`src/rtl/elevator_ctrl_n.sv`:
```
// N-floor elevator controller: latches floor calls and serves them in SCAN
// order, with per-floor travel time and a timed door dwell.
module elevator_ctrl_n #(
  parameter int FLOORS     = 8,
  parameter int FLOOR_W    = $clog2(FLOORS),
  parameter int TRAVEL_CYC = 4,
  parameter int DOOR_CYC   = 3
) (
  input  logic               clk,
  input  logic               rst,
  input  logic [FLOORS-1:0]  req,
  output logic [FLOOR_W-1:0] floor,
  output logic               dir,
  output logic               moving,
  output logic               door_open,
  output logic               arrive,
  output logic [FLOORS-1:0]  pending
);

  localparam int MAX_CYC = (TRAVEL_CYC > DOOR_CYC) ? TRAVEL_CYC : DOOR_CYC;
  localparam int TMR_W   = $clog2(MAX_CYC + 1);
  localparam logic [TMR_W-1:0] TRAVEL_LD = TMR_W'(TRAVEL_CYC - 1);
  localparam logic [TMR_W-1:0] DOOR_LD   = TMR_W'(DOOR_CYC - 1);

  typedef enum logic [1:0] {S_IDLE, S_MOVE, S_DOOR} state_t;

  state_t             state_q, state_d;
  logic [FLOOR_W-1:0] floor_q, floor_d;
  logic               dir_q, dir_d;
  logic [TMR_W-1:0]   timer_q, timer_d;
  logic               arrive_q, arrive_d;
  logic               moving_q, moving_d;
  logic               door_open_q, door_open_d;
  logic [FLOORS-1:0]  pending_q, pending_d;

  logic [FLOORS-1:0]  pnd;
  logic [FLOORS-1:0]  above_any;
  logic [FLOORS-1:0]  below_any;
  logic [FLOOR_W-1:0] floor_step;
  logic               ahead_at_step;

  // Requests seen this cycle: latched calls plus live buttons.
  assign pnd = pending_q | req;

  // For every possible floor, whether any call lies strictly above / below it.
  genvar gi;
  generate
    for (gi = 0; gi < FLOORS; gi++) begin : g_scan
      localparam logic [FLOORS-1:0] BELOW_M = (FLOORS'(1) << gi) - FLOORS'(1);
      localparam logic [FLOORS-1:0] ABOVE_M = ~(BELOW_M | (FLOORS'(1) << gi));
      assign below_any[gi] = |(pnd & BELOW_M);
      assign above_any[gi] = |(pnd & ABOVE_M);
    end
  endgenerate

  // The floor reached by the step in progress, and whether the sweep continues there.
  assign floor_step    = dir_q ? (floor_q - 1'b1) : (floor_q + 1'b1);
  assign ahead_at_step = dir_q ? below_any[floor_step] : above_any[floor_step];

  // Next-state logic: SCAN decisions in IDLE, stepping in MOVE, dwell in DOOR.
  always_comb begin
    state_d  = state_q;
    floor_d  = floor_q;
    dir_d    = dir_q;
    timer_d  = timer_q;
    arrive_d = 1'b0;
    case (state_q)
      S_IDLE: begin
        if (pnd[floor_q]) begin
          state_d = S_DOOR;
          timer_d = DOOR_LD;
        end else if (above_any[floor_q] || below_any[floor_q]) begin
          // Keep heading the same way while calls lie ahead, else reverse.
          dir_d   = dir_q ? below_any[floor_q] : ~above_any[floor_q];
          state_d = S_MOVE;
          timer_d = TRAVEL_LD;
        end
      end
      S_MOVE: begin
        if (timer_q != '0) begin
          timer_d = timer_q - 1'b1;
        end else begin
          floor_d  = floor_step;
          arrive_d = 1'b1;
          if (pnd[floor_step]) begin
            state_d = S_DOOR;
            timer_d = DOOR_LD;
          end else if (ahead_at_step) begin
            timer_d = TRAVEL_LD;
          end else begin
            state_d = S_IDLE;
          end
        end
      end
      S_DOOR: begin
        // A fresh call for this floor keeps the door open for a full dwell.
        if (req[floor_q]) begin
          timer_d = DOOR_LD;
        end else if (timer_q != '0) begin
          timer_d = timer_q - 1'b1;
        end else begin
          state_d = S_IDLE;
        end
      end
      default: begin
        state_d = S_IDLE;
        timer_d = '0;
      end
    endcase

    // The floor being served is cleared on door entry and stays clear while open.
    pending_d = pnd;
    if (state_d == S_DOOR) begin
      pending_d[floor_d] = 1'b0;
    end
    moving_d    = (state_d == S_MOVE);
    door_open_d = (state_d == S_DOOR);
  end

  // State and output registers with synchronous reset.
  always_ff @(posedge clk) begin
    if (rst) begin
      state_q     <= S_IDLE;
      floor_q     <= '0;
      dir_q       <= 1'b0;
      timer_q     <= '0;
      arrive_q    <= 1'b0;
      moving_q    <= 1'b0;
      door_open_q <= 1'b0;
      pending_q   <= '0;
    end else begin
      state_q     <= state_d;
      floor_q     <= floor_d;
      dir_q       <= dir_d;
      timer_q     <= timer_d;
      arrive_q    <= arrive_d;
      moving_q    <= moving_d;
      door_open_q <= door_open_d;
      pending_q   <= pending_d;
    end
  end

  assign floor     = floor_q;
  assign dir       = dir_q;
  assign moving    = moving_q;
  assign door_open = door_open_q;
  assign arrive    = arrive_q;
  assign pending   = pending_q;

endmodule

```
`config.mk`:
```
export PLATFORM = ihp-sg13g2
export DESIGN_NAME = elevator_ctrl_n
export DESIGN_NICKNAME = d
export VERILOG_FILES = /design/src/rtl/elevator_ctrl_n.sv
export SDC_FILE = /design/constraint.sdc
export NUM_CORES = 1
export LEC_CHECK = 0
export BUFFER_PORTS_ARGS = -buffer_cell sg13g2_buf_2
export CORE_MARGIN = 35
export CORE_UTILIZATION = 55
export DETAILED_ROUTE_END_ITERATION = 8
export PLACE_DENSITY = 0.82
export SETUP_SLACK_MARGIN = 0.1
export SYNTH_ARGS = -nofsm -noshare
export SYNTH_HDL_FRONTEND = slang
export SYNTH_SLANG_ARGS = --single-unit
```
`constraint.sdc`:
```
create_clock -name clk -period 2.5 [get_ports clk]
set_input_delay 0.5 -clock clk [delete_from_list [all_inputs] [get_ports clk]]
set_output_delay 0.5 -clock clk [all_outputs]
set_load 0.05 [all_outputs]
```
==> Yosys cells after proc, flatten, opt, wreduce, memory -nomap -nowiden <==
Index checks and enable logic that the tools add are counted.
{ "op_classes": {"bitwise_logic": 6, "add_sub_neg": 3, "n_reduce_logical": 19, "mux": 39, "eq_ne": 7, "n_lt_le_gt_ge": 4} }
{ "op_table": {"columns": ["op", "n"], "rows": [
  ["3-bit 2-to-1 mux", 10],
  ["1-bit binary-select mux with 3-bit select", 7],
  ["2-bit 2-to-1 mux", 7],
  ["7-bit OR reduction", 2],
  ["3-bit by 4-bit < comparator with 1-bit output, second input constant", 3],
  ["6-bit OR reduction", 2],
  ["1-bit 2-to-1 mux", 11],
  ["5-bit OR reduction", 2],
  ["3-bit case mux with 3 select lines", 1],
  ["8-bit bitwise AND", 1],
  ["8-bit 2-to-1 mux", 1],
  ["8-bit NOT", 1],
  ["8-bit bitwise OR", 1],
  ["4-bit OR reduction", 2],
  ["3-bit inequality test, second input constant", 2],
  ["2-bit case mux with 3 select lines", 1],
  ["3-bit AND reduction", 2],
  ["2-bit OR reduction", 3],
  ["3-bit OR reduction", 2],
  ["3-bit by 1-bit subtractor with 3-bit output, second input constant", 2],
  ["2-bit by 1-bit == test with 1-bit output, second input constant", 2],
  ["2-bit == test, second input constant", 2],
  ["4-bit inequality test, second input constant", 1],
  ["3-bit by 1-bit adder with 3-bit output, second input constant", 1],
  ["other kinds (7)", 9]
]} }
{ "totals": {"output_inout_bits": 15, "ff_bits": 20, "wordCells": 86, "in_bits": 10} }

==> Logic depth before layout (Yosys ltp) <==
Gate-level depths: netlist of run 1.
{ "logic_depth": {"ltp_word": 11, "depth_mapped": 9, "mapped_depth_nobuf": 7} }

==> Least setup slack after synthesis of run 1 <==
Ideal clock, no wire load.
{ "synth_timing": {"kind": "input -> register", "from": "in req[4]", "to": "reg timer_q[0]", "arrival_ps": 1419, "t_required_ps": 2367, "n_path_buf": 0, "stages": 7, "setup_ps": 133, "slack_ps": 948, "path_cell_list": "or2_1 mux4_1 a21oi_1 nand3_1 nor3_1 or3_1 a221oi_1"} }
{ "synth_between": {"elab_chain_cells": 7, "elab_cells_between_ends": 33, "cone_classes": "eq/ne (3); mux (20); bitwise (1); reduce/logical (9)"} }
{ "synth_lines": {"columns": ["element", "line", "source"], "rows": [
  ["start: declaration", "11", "input logic [FLOORS-1:0] req,"],
  ["8-bit bitwise OR", "43", "assign pnd = pending_q | req;"],
  ["7-bit OR reduction (tied with other cells)", "52", "assign above_any[gi] = |(pnd & ABOVE_M);"],
  ["1-bit binary-select mux with 3-bit select (on tied branches)", "58, 72", null],
  ["1-bit 2-to-1 mux (on tied branches)", "58, 72", null],
  ["1-bit 2-to-1 mux or 1-bit logical OR (tied branches)", "58, 72", null],
  ["4-bit inequality test (no source line) or 3-bit inequality test (tied branches)", null, null],
  ["3-bit AND reduction (no source line)", null, null],
  ["end signal: assignment", "135", "timer_q <= timer_d;"],
  ["end: declaration", "30", "logic [TMR_W-1:0] timer_q, timer_d;"]
]} }
Parallel ways exist; a longest one is shown, timed or not. The select of a mux whose other input is x is not followed.
A chain may end at the register's enable or synchronous reset.

==> Final worst setup path of run 1 <==
{ "layout_timing": {"from": "reg floor_q[1] (netlist: floor[1])", "to": "reg pending_q[7] (netlist: pending[7])"} }
{ "layout_between": {"elab_chain_cells": 11, "elab_cells_between_ends": 37, "cone_classes": "add/sub (2); order compare (2); eq/ne (1); mux (28); bitwise (2); reduce/logical (2)"} }
{ "layout_lines": {"columns": ["element", "line", "source"], "rows": [
  ["start: declaration", "28", "logic [FLOOR_W-1:0] floor_q, floor_d;"],
  ["start signal: assignment", "133", "floor_q <= floor_d;"],
  ["3-bit by 1-bit adder with 3-bit output or 3-bit by 1-bit subtractor with 3-bit output (tied branches)", "57", "assign floor_step = dir_q ? (floor_q - 1'b1) : (floor_q + 1'b1);"],
  ["3-bit 2-to-1 mux", "57", null],
  ["1-bit binary-select mux with 3-bit select or 3-bit 2-to-1 mux (tied branches)", "58, 80", null],
  ["1-bit 2-to-1 mux (implied by the code) or 3-bit 2-to-1 mux (tied branches)", "58, 67", null],
  ["1-bit 2-to-1 mux (tied with other cells)", "58", "assign ahead_at_step = dir_q ? below_any[floor_step] : above_any[floor_step];"],
  ["2-bit 2-to-1 mux or 1-bit logical AND (tied branches)", "88, 114", null],
  ["2-bit 2-to-1 mux or 1-bit 2-to-1 mux (tied branches)", "85, 114", null],
  ["2-bit 2-to-1 mux or 1-bit demux with 3-bit select (tied branches)", "80, 114", null],
  ["2-bit case mux with 3 select lines or 8-bit NOT (tied branches)", null, null],
  ["2-bit == test or 8-bit bitwise AND (tied branches)", null, null],
  ["8-bit 2-to-1 mux (*)", "113", "if (state_d == S_DOOR) begin"],
  ["end signal: assignment", "139", "pending_q <= pending_d;"],
  ["end: declaration", "34", "logic [FLOORS-1:0] pending_q, pending_d;"]
]} }
Every way passes the cells marked *; elsewhere a longest branch is shown, timed or not. The select of a mux whose other input is x is not followed.

==> out/summary.txt, run 1 <==
Status: finished clean
Cell depth of the worst flop-to-flop path: 8
Nets@finish: 255
Synth Register Bits: 18
HP Start: timer_q[2]
Mapped cell area: 2750 µm²
Int Pwr: 574 µW
Clock buffer count from CTS: 5
CTS H-Tree Depth: 2
Endpoints failing hold: 0
Worst path bufs/invs: 1
Flop pwr share: 0.549
CP Data Required Time: 2.56 ns
DPL Wire Length: 5.10 mm
CTS tree: done
Yosys warning total: 1
PD cells: 263 nW/µm²
Slew @ Worst Pin: 0.433 ns
Worst Hold Depth: 2
Largest net degree at the start of global routing: 9
CP cell instances: buf_1 -> xor2_1 -> nor2_1 -> a21oi_1 -> mux4_1 -> nand3_1 -> a21oi_2 -> a21oi_1
Hold Crit Class: flop to flop
Peak VDD IR: 1.94 mV
Starting DRT DRC Count: 84
Vias in the first global route: 1551
Most frequent CP cell: a21oi_1
Hold Crit Endpoint: timer_q[2]
Post-route ant nets: 0
Setup crit end kind: flop
Top sig layer: Metal5
Final setup fails: 0
Clk slew on worst S/H paths: 0.04 ns
Sequential share of the synthesized area: 0.321
Clock Path Buffers: 2
Post-CTS resize count: 0
Routability cong.: 0.497
# rows: 17
Setup TNS Final: 0 ns
Layout fillers: 237
CP max FO: 8
Wire length on Metal2: 3.31 mm
Max-slew violations: 0
Critical path's top delay family: compound AO/OA/AOI/OAI gates
Root Driver: buf_4
Via count: 1626
Total Wirelength: 6.51 mm
Most common cell after layout, fill and taps aside: a21oi_1
GRT Util Overall: 0.0450
Die width: 141 µm
Placed Cells incl. Taps: 238
DRC: 0
Cell count along the critical path: 8
Worst-case clock skew: 0.00510 ns
Critical path class: flop to flop
Most frequent cells in the layout: a21oi_1, buf_2, o21ai_1, dfrbpq_1, tiehi
Area Growth Syn to Fin: 12.2%
CP max stage delay: 0.32 ns
Total congestion overflow: 0
Critical R2R Capture: pending[7]
First drt pass iteration count: 4
CP startpoint kind: flop
Post-route setup slack: 0.755 ns
Initial Util: 0.605
Core Region: 4530 µm²
Metal4 wire len: 411 µm
Minimum clock period: 1.75 ns
Pre-CTS setup slack: 0.644 ns
Clock power share: 0.182
Port bufs: 24
Post-Synthesis Cells: 196
Avg Inst Size Synth: 14.0 µm²
Lkg Pwr: 104 nW
Share of layout cells above drive strength 1: 0.135
Switch share: 0.291
Die area: 19800 µm²
Hold Buf Count CTS: 0
Final Total Pwr: 809 µW
Worst-skew pair later-pin latency: 0.19 ns
WL per Instance: 26.6 µm
Fin crit share: 0.698
R2R Path Start: floor[1]
DR vias/cell: 6.64
Number of setup buffers added after CTS: 0
WP data arrival: 1.81 ns
Logic gate share of total power: 0.269
Tap Cells: 0
First-pass GRT wire length: 10.1 mm
Max_slew headroom: 0.827
Fmax: 573 MHz
Yosys cell types: 33
I/O pins: 25
RSZ-0062 raised after global routing: false
Max-fanout violation count: 0
Max-cap viol count: 0
Routed wl Metal3: 2.78 mm
Clock Sinks: 18
Reg2reg setup slack: 0.75 ns
Die Y: 141 µm
P_sw: 236 µW
Initial antenna violation count: 0
Non-Filler Instances: 245
CP max stage cell: xor2_1
Antenna Cells: 0
==> registers in the layout, indices dropped and copies added, names as in the netlist <==
name and cells:
floor 3, moving 1, dir 1, timer_q 3, door_open 1, pending 8, arrive 1
==> Yosys cell counts, drive strengths merged <==
cell type | instances | area (µm²)
a21o | 2 | 25.4
a21oi | 28 | 265
a221oi | 3 | 43.5
a22oi | 6 | 65.1
and2 | 4 | 36.3
and3 | 1 | 12.7
and4 | 1 | 14.5
buf | 9 | 161
dfrbpq | 18 | 882
inv | 9 | 50.8
mux2 | 4 | 72.6
mux4 | 4 | 152
nand2 | 16 | 120
nand2b | 9 | 81.6
nand3 | 10 | 90.7
nand4 | 1 | 10.9
nor2 | 17 | 123
nor2b | 3 | 27.2
nor3 | 6 | 54.4
nor4 | 7 | 76.2
o21ai | 18 | 163
or2 | 12 | 109
or3 | 1 | 12.7
tiehi | 1 | 7.26
xnor2 | 4 | 58.1
xor2 | 2 | 29.0
==> layout make-up <==
cell class,count,area [µm²],share of cell area
Clock inverter,2,10.9,0.00353
Multi-Input combinational cell,159,1640,0.534
Inverter,9,50.8,0.0165
Sequential cell,18,882,0.286
Clock buffer,5,72.6,0.0236
Timing Repair Buffer,34,290,0.0942
Tie cell,18,131,0.0424
==> power by group through the flow <==
| stage | registers [mW] | logic, mW | clock network [mW] |
|---|---|---|---|
| 6_report | 0.444 | 0.218 | 0.148 |
| 5_1_grt | 0.446 | 0.234 | 0.163 |
| 4_1_cts | 0.444 | 0.215 | 0.150 |
| 3_5_place_dp | 0.447 | 0.212 | 0 |
| 3_3_place_gp | 0.446 | 0.207 | 0 |
| 2_1_floorplan | 0.476 | 0.125 | 0 |
==> routing by layer <==
layer | vias up | GRT usage
Metal3 | 94 | 0.0709
Metal2 | 736 | 0.112
Metal1 | 794 | -
Metal5 | - | 0
Metal4 | 2 | 0.000900
==> how the worst max path moves through the flow <==
stage	from	endpoint	slack, ns
2_1_floorplan	req[4]	timer_q[0]	0.95
3_3_place_gp	req[5]	timer_q[0]	0.65
3_5_place_dp	req[5]	timer_q[0]	0.64
4_1_cts	floor[1]	pending[7]	0.77
5_1_grt	floor[1]	pending[7]	0.64
6_report	floor[1]	pending[7]	0.75
==> per-stage QoR <==
step | utilization | hold slack [ns] | cell area [µm²]
final | 0.679 | 0.297 | 3080
after global routing | 0.679 | 0.331 | 3080
after CTS | 0.679 | 0.294 | 3080
after detailed placement | 0.661 | 0.283 | 3000
after global placement | 0.661 | 0.279 | 3000
after floorplan | - | 0.263 | 2870
==> kinds of logic after synthesis <==
group / count (synthesis) / share of synthesized area
and+or+nand+nor: 88 / 0.280
other: 1 / 0.00264
buffers and inverters: 18 / 0.0773
AOI/OAI and AO/OA: 57 / 0.205
xor gates and xnor gates: 6 / 0.0317
muxes: 8 / 0.0820
DFF: 18 / 0.321
==> tightest hold or removal path, stage by stage (launching register included) <==
cell and delay, ns:
dfrbpq_1 0.19, nand2b_1 0.04, a21oi_1 0.03
(Power assumes the default switching activity.)
==> run 2, diff against run 1 <==
==> constraint.sdc (replaced) <==
create_clock -name clk -period 1.7 [get_ports clk]
set_input_delay 0.34 -clock clk [delete_from_list [all_inputs] [get_ports clk]]
set_output_delay 0.34 -clock clk [all_outputs]
set_load 0.05 [all_outputs]
==> run 2 against run 1 <==
Net effect:
- via count grew 3.9%
- first-iteration DRC count is 37% higher
- global-route usage barely moved
- setup slack lost 0.59 ns
- clock power rose by 45%
- total power up 47%
- cell count rose by 6.5%
- critical endpoint unchanged
- largest cell class unchanged
==> out/summary.txt, run 2 (synthesis gave the netlist of run 1 again) <==
Fmax: 653 MHz
Max-fanout violation count: 0
Routability cong.: 0.497
Clock Path Buffers: 2
Root Driver: buf_4
Most frequent cells in the layout: buf_2, a21oi_1, buf_1, o21ai_1, tiehi
Worst-case clock skew: 0.00768 ns
Die width: 141 µm
Post-route ant nets: 0
First drt pass iteration count: 4
Die area: 19800 µm²
Port bufs: 24
Final setup fails: 0
Max-cap viol count: 0
GRT Util Overall: 0.0449
Status: finished clean
Most common cell after layout, fill and taps aside: buf_2
Non-Filler Instances: 261
CTS H-Tree Depth: 2
Clock Sinks: 18
CP startpoint kind: flop
Fin crit share: 0.900
Starting DRT DRC Count: 115
PD cells: 371 nW/µm²
Antenna Cells: 0
Critical path class: flop to flop
Minimum clock period: 1.53 ns
Area Growth Syn to Fin: 17.1%
First-pass GRT wire length: 10.1 mm
Placed Cells incl. Taps: 247
Worst-skew pair later-pin latency: 0.19 ns
Total congestion overflow: 0
Slew @ Worst Pin: 0.341 ns
DR vias/cell: 6.47
CP max FO: 7
I/O pins: 25
Core Region: 4530 µm²
Initial antenna violation count: 0
Lkg Pwr: 93.9 nW
Setup crit end kind: flop
Hold Crit Class: primary input to flop
RSZ-0062 raised after global routing: false
Final Util: 0.709
Endpoints failing hold: 0
DPL Wire Length: 5.28 mm
Max FFs per register: 8
Pre-CTS setup slack: 0.0875 ns
Largest net degree at the start of global routing: 9
WP data arrival: 1.59 ns
Die Y: 141 µm
DRC: 0
WL per Instance: 25.3 µm
Tap Cells: 0
CTS tree: done
Clk slew on worst S/H paths: 0.04 ns
Share of layout cells above drive strength 1: 0.153
Max_slew headroom: 0.864
Layout fillers: 250
Total Wirelength: 6.59 mm
Initial Util: 0.605
Max-slew violations: 0
CP Data Required Time: 1.76 ns
Post-route setup slack: 0.169 ns
Hold WS: 0.288 ns
Setup TNS Final: 0 ns
Vias in the first global route: 1605
Clock buffer count from CTS: 5
Via count: 1689
# rows: 17
Nets@finish: 271
Peak VDD IR: 3.75 mV
[run 2: area by class of cell]
| class | count | area (µm²) | area share |
|---|---|---|---|
| Tie cell | 18 | 131 | 0.0406 |
| Clock buffer | 5 | 72.6 | 0.0226 |
| Timing Repair Buffer | 50 | 414 | 0.129 |
| Sequential cell | 18 | 884 | 0.275 |
| Inverter | 9 | 50.8 | 0.0158 |
| Clock inverter | 2 | 10.9 | 0.00339 |
| Multi-Input combinational cell | 159 | 1650 | 0.514 |
[run 2: critical path, stage by stage (launching register included)]
cell and delay, ns:
dfrbpq_1 0.26, buf_1 0.19, mux4_1 0.26, nand2_1 0.04, nand3_1 0.16, or2_1 0.14, nand3_1 0.09, a21oi_2 0.13
a21oi_1 0.12
[run 2: power breakdown]
part	switching [mW]	internal, mW	total, mW
logic	0.214	0.116	0.330
registers	0.0258	0.624	0.650
clock network	0.102	0.112	0.214
[run 2: metrics by stage]
stage	area, µm²	total power [mW]
final	3220	1.19
after global routing	3220	1.24
after CTS	3190	1.19
after detailed placement	3060	0.977
after global placement	3060	0.970
after floorplan	2870	0.884
[run 2: per-layer routing]
layer	track usage	routed length, µm	vias to the layer above
Metal5	0	13	-
Metal4	0.000675	512	2
Metal1	-	-	826
Metal3	0.0681	2770	91
Metal2	0.116	3290	770
[run 2: repair_timing]
item / 4_1_cts / 5_1_grt
endpoints found under the setup margin: 8 / 13
setup buffers: 6 / 1
gates resized for setup: 0 / 5
pin swaps: 2 / 0
hold buffers: 0 / 0
[run 2: final timing paths]
kind	start	end	slack, ns	depth (start not counted)
worst max-delay path	floor[2]	pending[7]	0.17	8
worst min-delay path	rst	door_open	0.29	2
worst max register to register	floor[2]	pending[7]	0.17	8
worst min register to register	timer_q[2]	timer_q[2]	0.31	2
==> run 3, diff against run 2 <==
==> constraint.sdc (replaced) <==
create_clock -name clk -period 1.95 [get_ports clk]
set_input_delay 0.39 -clock clk [delete_from_list [all_inputs] [get_ports clk]]
set_output_delay 0.39 -clock clk [all_outputs]
set_load 0.05 [all_outputs]
==> run 3 against run 2 <==
Net effect:
- hold slack gained 0.0097 ns
- non-clock buffer count shrank 14
- routed wire length shrank 2.8%
- utilization shrank 2.6 points
- largest cell class unchanged
- sequential share of layout area grew 0.99 points
- register-to-register slack gained 0.17 ns
- largest power group unchanged
- critical path depth shrank 1
==> out/summary.txt, run 3 (synthesis gave the netlist of run 1 again) <==
Status: finished clean
Layout fillers: 248
Max FFs per register: 8
Clock Sinks: 18
Minimum clock period: 1.61 ns
Worst-skew pair later-pin latency: 0.19 ns
Slew @ Worst Pin: 0.410 ns
CP Data Required Time: 2.02 ns
Initial antenna violation count: 0
CP max FO: 8
Hold WS: 0.298 ns
Starting DRT DRC Count: 100
CP max stage cell: xnor2_1
Share of layout cells above drive strength 1: 0.138
Post-route setup slack: 0.338 ns
GRT Util Overall: 0.0436
Pre-CTS setup slack: 0.223 ns
Total Wirelength: 6.41 mm
Setup TNS Final: 0 ns
CP startpoint kind: flop
WP data arrival: 1.68 ns
Hold Buf Count CTS: 0
Max_slew headroom: 0.837
Most common cell after layout, fill and taps aside: a21oi_1
Max-slew violations: 0
WL per Instance: 26.0 µm
Largest net degree at the start of global routing: 9
Int Pwr: 737 µW
Root Driver: buf_4
I/O pins: 25
Antenna Cells: 0
Clock power share: 0.183
Clock Path Buffers: 2
Vias in the first global route: 1520
Lkg Pwr: 100 nW
Initial Util: 0.605
RSZ-0062 raised after global routing: false
Core Region: 4530 µm²
Peak VDD IR: 4.64 mV
Most frequent cells in the layout: a21oi_1, buf_2, o21ai_1, dfrbpq_1, tiehi
Max-fanout violation count: 0
DRC: 0
Die area: 19800 µm²
Hold Crit Class: flop to flop
Routability cong.: 0.496
P_sw: 303 µW
CTS tree: done
First-pass GRT wire length: 9.80 mm
Clock buffer count from CTS: 5
Die width: 141 µm
Max-cap viol count: 0
Setup crit end kind: flop
Final Util: 0.683
Wire length on Metal2: 3.26 mm
Fmax: 621 MHz
CP max stage delay: 0.34 ns
Endpoints failing hold: 0
Via count: 1635
Logic gate share of total power: 0.271
Post-CTS resize count: 0
Critical path class: flop to flop
DR vias/cell: 6.62
Area Growth Syn to Fin: 12.8%
PD cells: 336 nW/µm²
Routed wl Metal3: 2.71 mm
Clk slew on worst S/H paths: 0.04 ns
Total congestion overflow: 0
Post-route ant nets: 0
Final setup fails: 0
Flop pwr share: 0.545
Number of setup buffers added after CTS: 0
Die Y: 141 µm
DPL Wire Length: 5.21 mm
Worst path bufs/invs: 0
Fin crit share: 0.826
Worst-case clock skew: 0.00484 ns
Critical path's top delay family: compound AO/OA/AOI/OAI gates
Tap Cells: 0
Port bufs: 24
Most frequent CP cell: a21oi_1
CP cell instances: xnor2_1 -> nor2_1 -> a21oi_1 -> mux4_1 -> nand3_1 -> a21oi_2 -> a21oi_1
Metal4 wire len: 438 µm
First drt pass iteration count: 4
# rows: 17
CTS H-Tree Depth: 2
Switch share: 0.291
Nets@finish: 257
run 3: changes by cell type in the layout (fill, tap and decap cells not counted):
cell	delta
nor2b_1	+1
a21oi_2	-1
dfrbpq_2	-1
buf_2	-3
dfrbpq_1	+1
a21oi_1	+1
nor2b_2	-1
buf_1	-11
run 3: power by group through the flow:
stage / sequential [mW] / combinational (mW) / clock (mW)
after floorplan: 0.611 / 0.160 / 0
after global placement: 0.570 / 0.271 / 0
after detailed placement: 0.572 / 0.277 / 0
after CTS: 0.567 / 0.279 / 0.193
after global routing: 0.571 / 0.305 / 0.208
final: 0.567 / 0.282 / 0.190
run 3: final cells by class:
| cell class | count | area, µm² | area share |
|---|---|---|---|
| clock buffer | 5 | 72.6 | 0.0234 |
| clock inverter | 2 | 10.9 | 0.00351 |
| inverter | 9 | 50.8 | 0.0164 |
| multi-input combinational | 159 | 1640 | 0.531 |
| sequential | 18 | 882 | 0.285 |
| tie | 18 | 131 | 0.0422 |
| timing repair buffer | 36 | 307 | 0.0990 |
run 3: metrics by stage:
step | area, µm² | power [mW] | instances
floorplan | 2870 | 0.771 | 213
global placement | 3010 | 0.841 | 240
detailed placement | 3010 | 0.850 | 240
CTS | 3100 | 1.04 | 247
global route | 3100 | 1.08 | 247
finish | 3100 | 1.04 | 247
run 3: metal layers:
metal,GRT usage,vias to the layer above,share of wire
Metal5,0,-,0
Metal4,0,0,0.068
Metal3,0.0663,94,0.42
Metal2,0.113,738,0.51
Metal1,-,803,-
run 3: final timing paths:
check,startpoint,end,slack [ns],depth (start not counted)
worst min register to register,timer_q[2],timer_q[2],0.30,2
worst max-delay path,floor[1],pending[7],0.34,7
worst max register to register,floor[1],pending[7],0.34,7
worst min-delay path,timer_q[2],timer_q[2],0.30,2
run 3: worst min-delay path, delay by kind of cell, from the launching register on:
kind               cells  cell delay, ns
AOI/OAI and AO/OA      1            0.03
and+or+nand+nor        1            0.04
DFF                    1            0.19
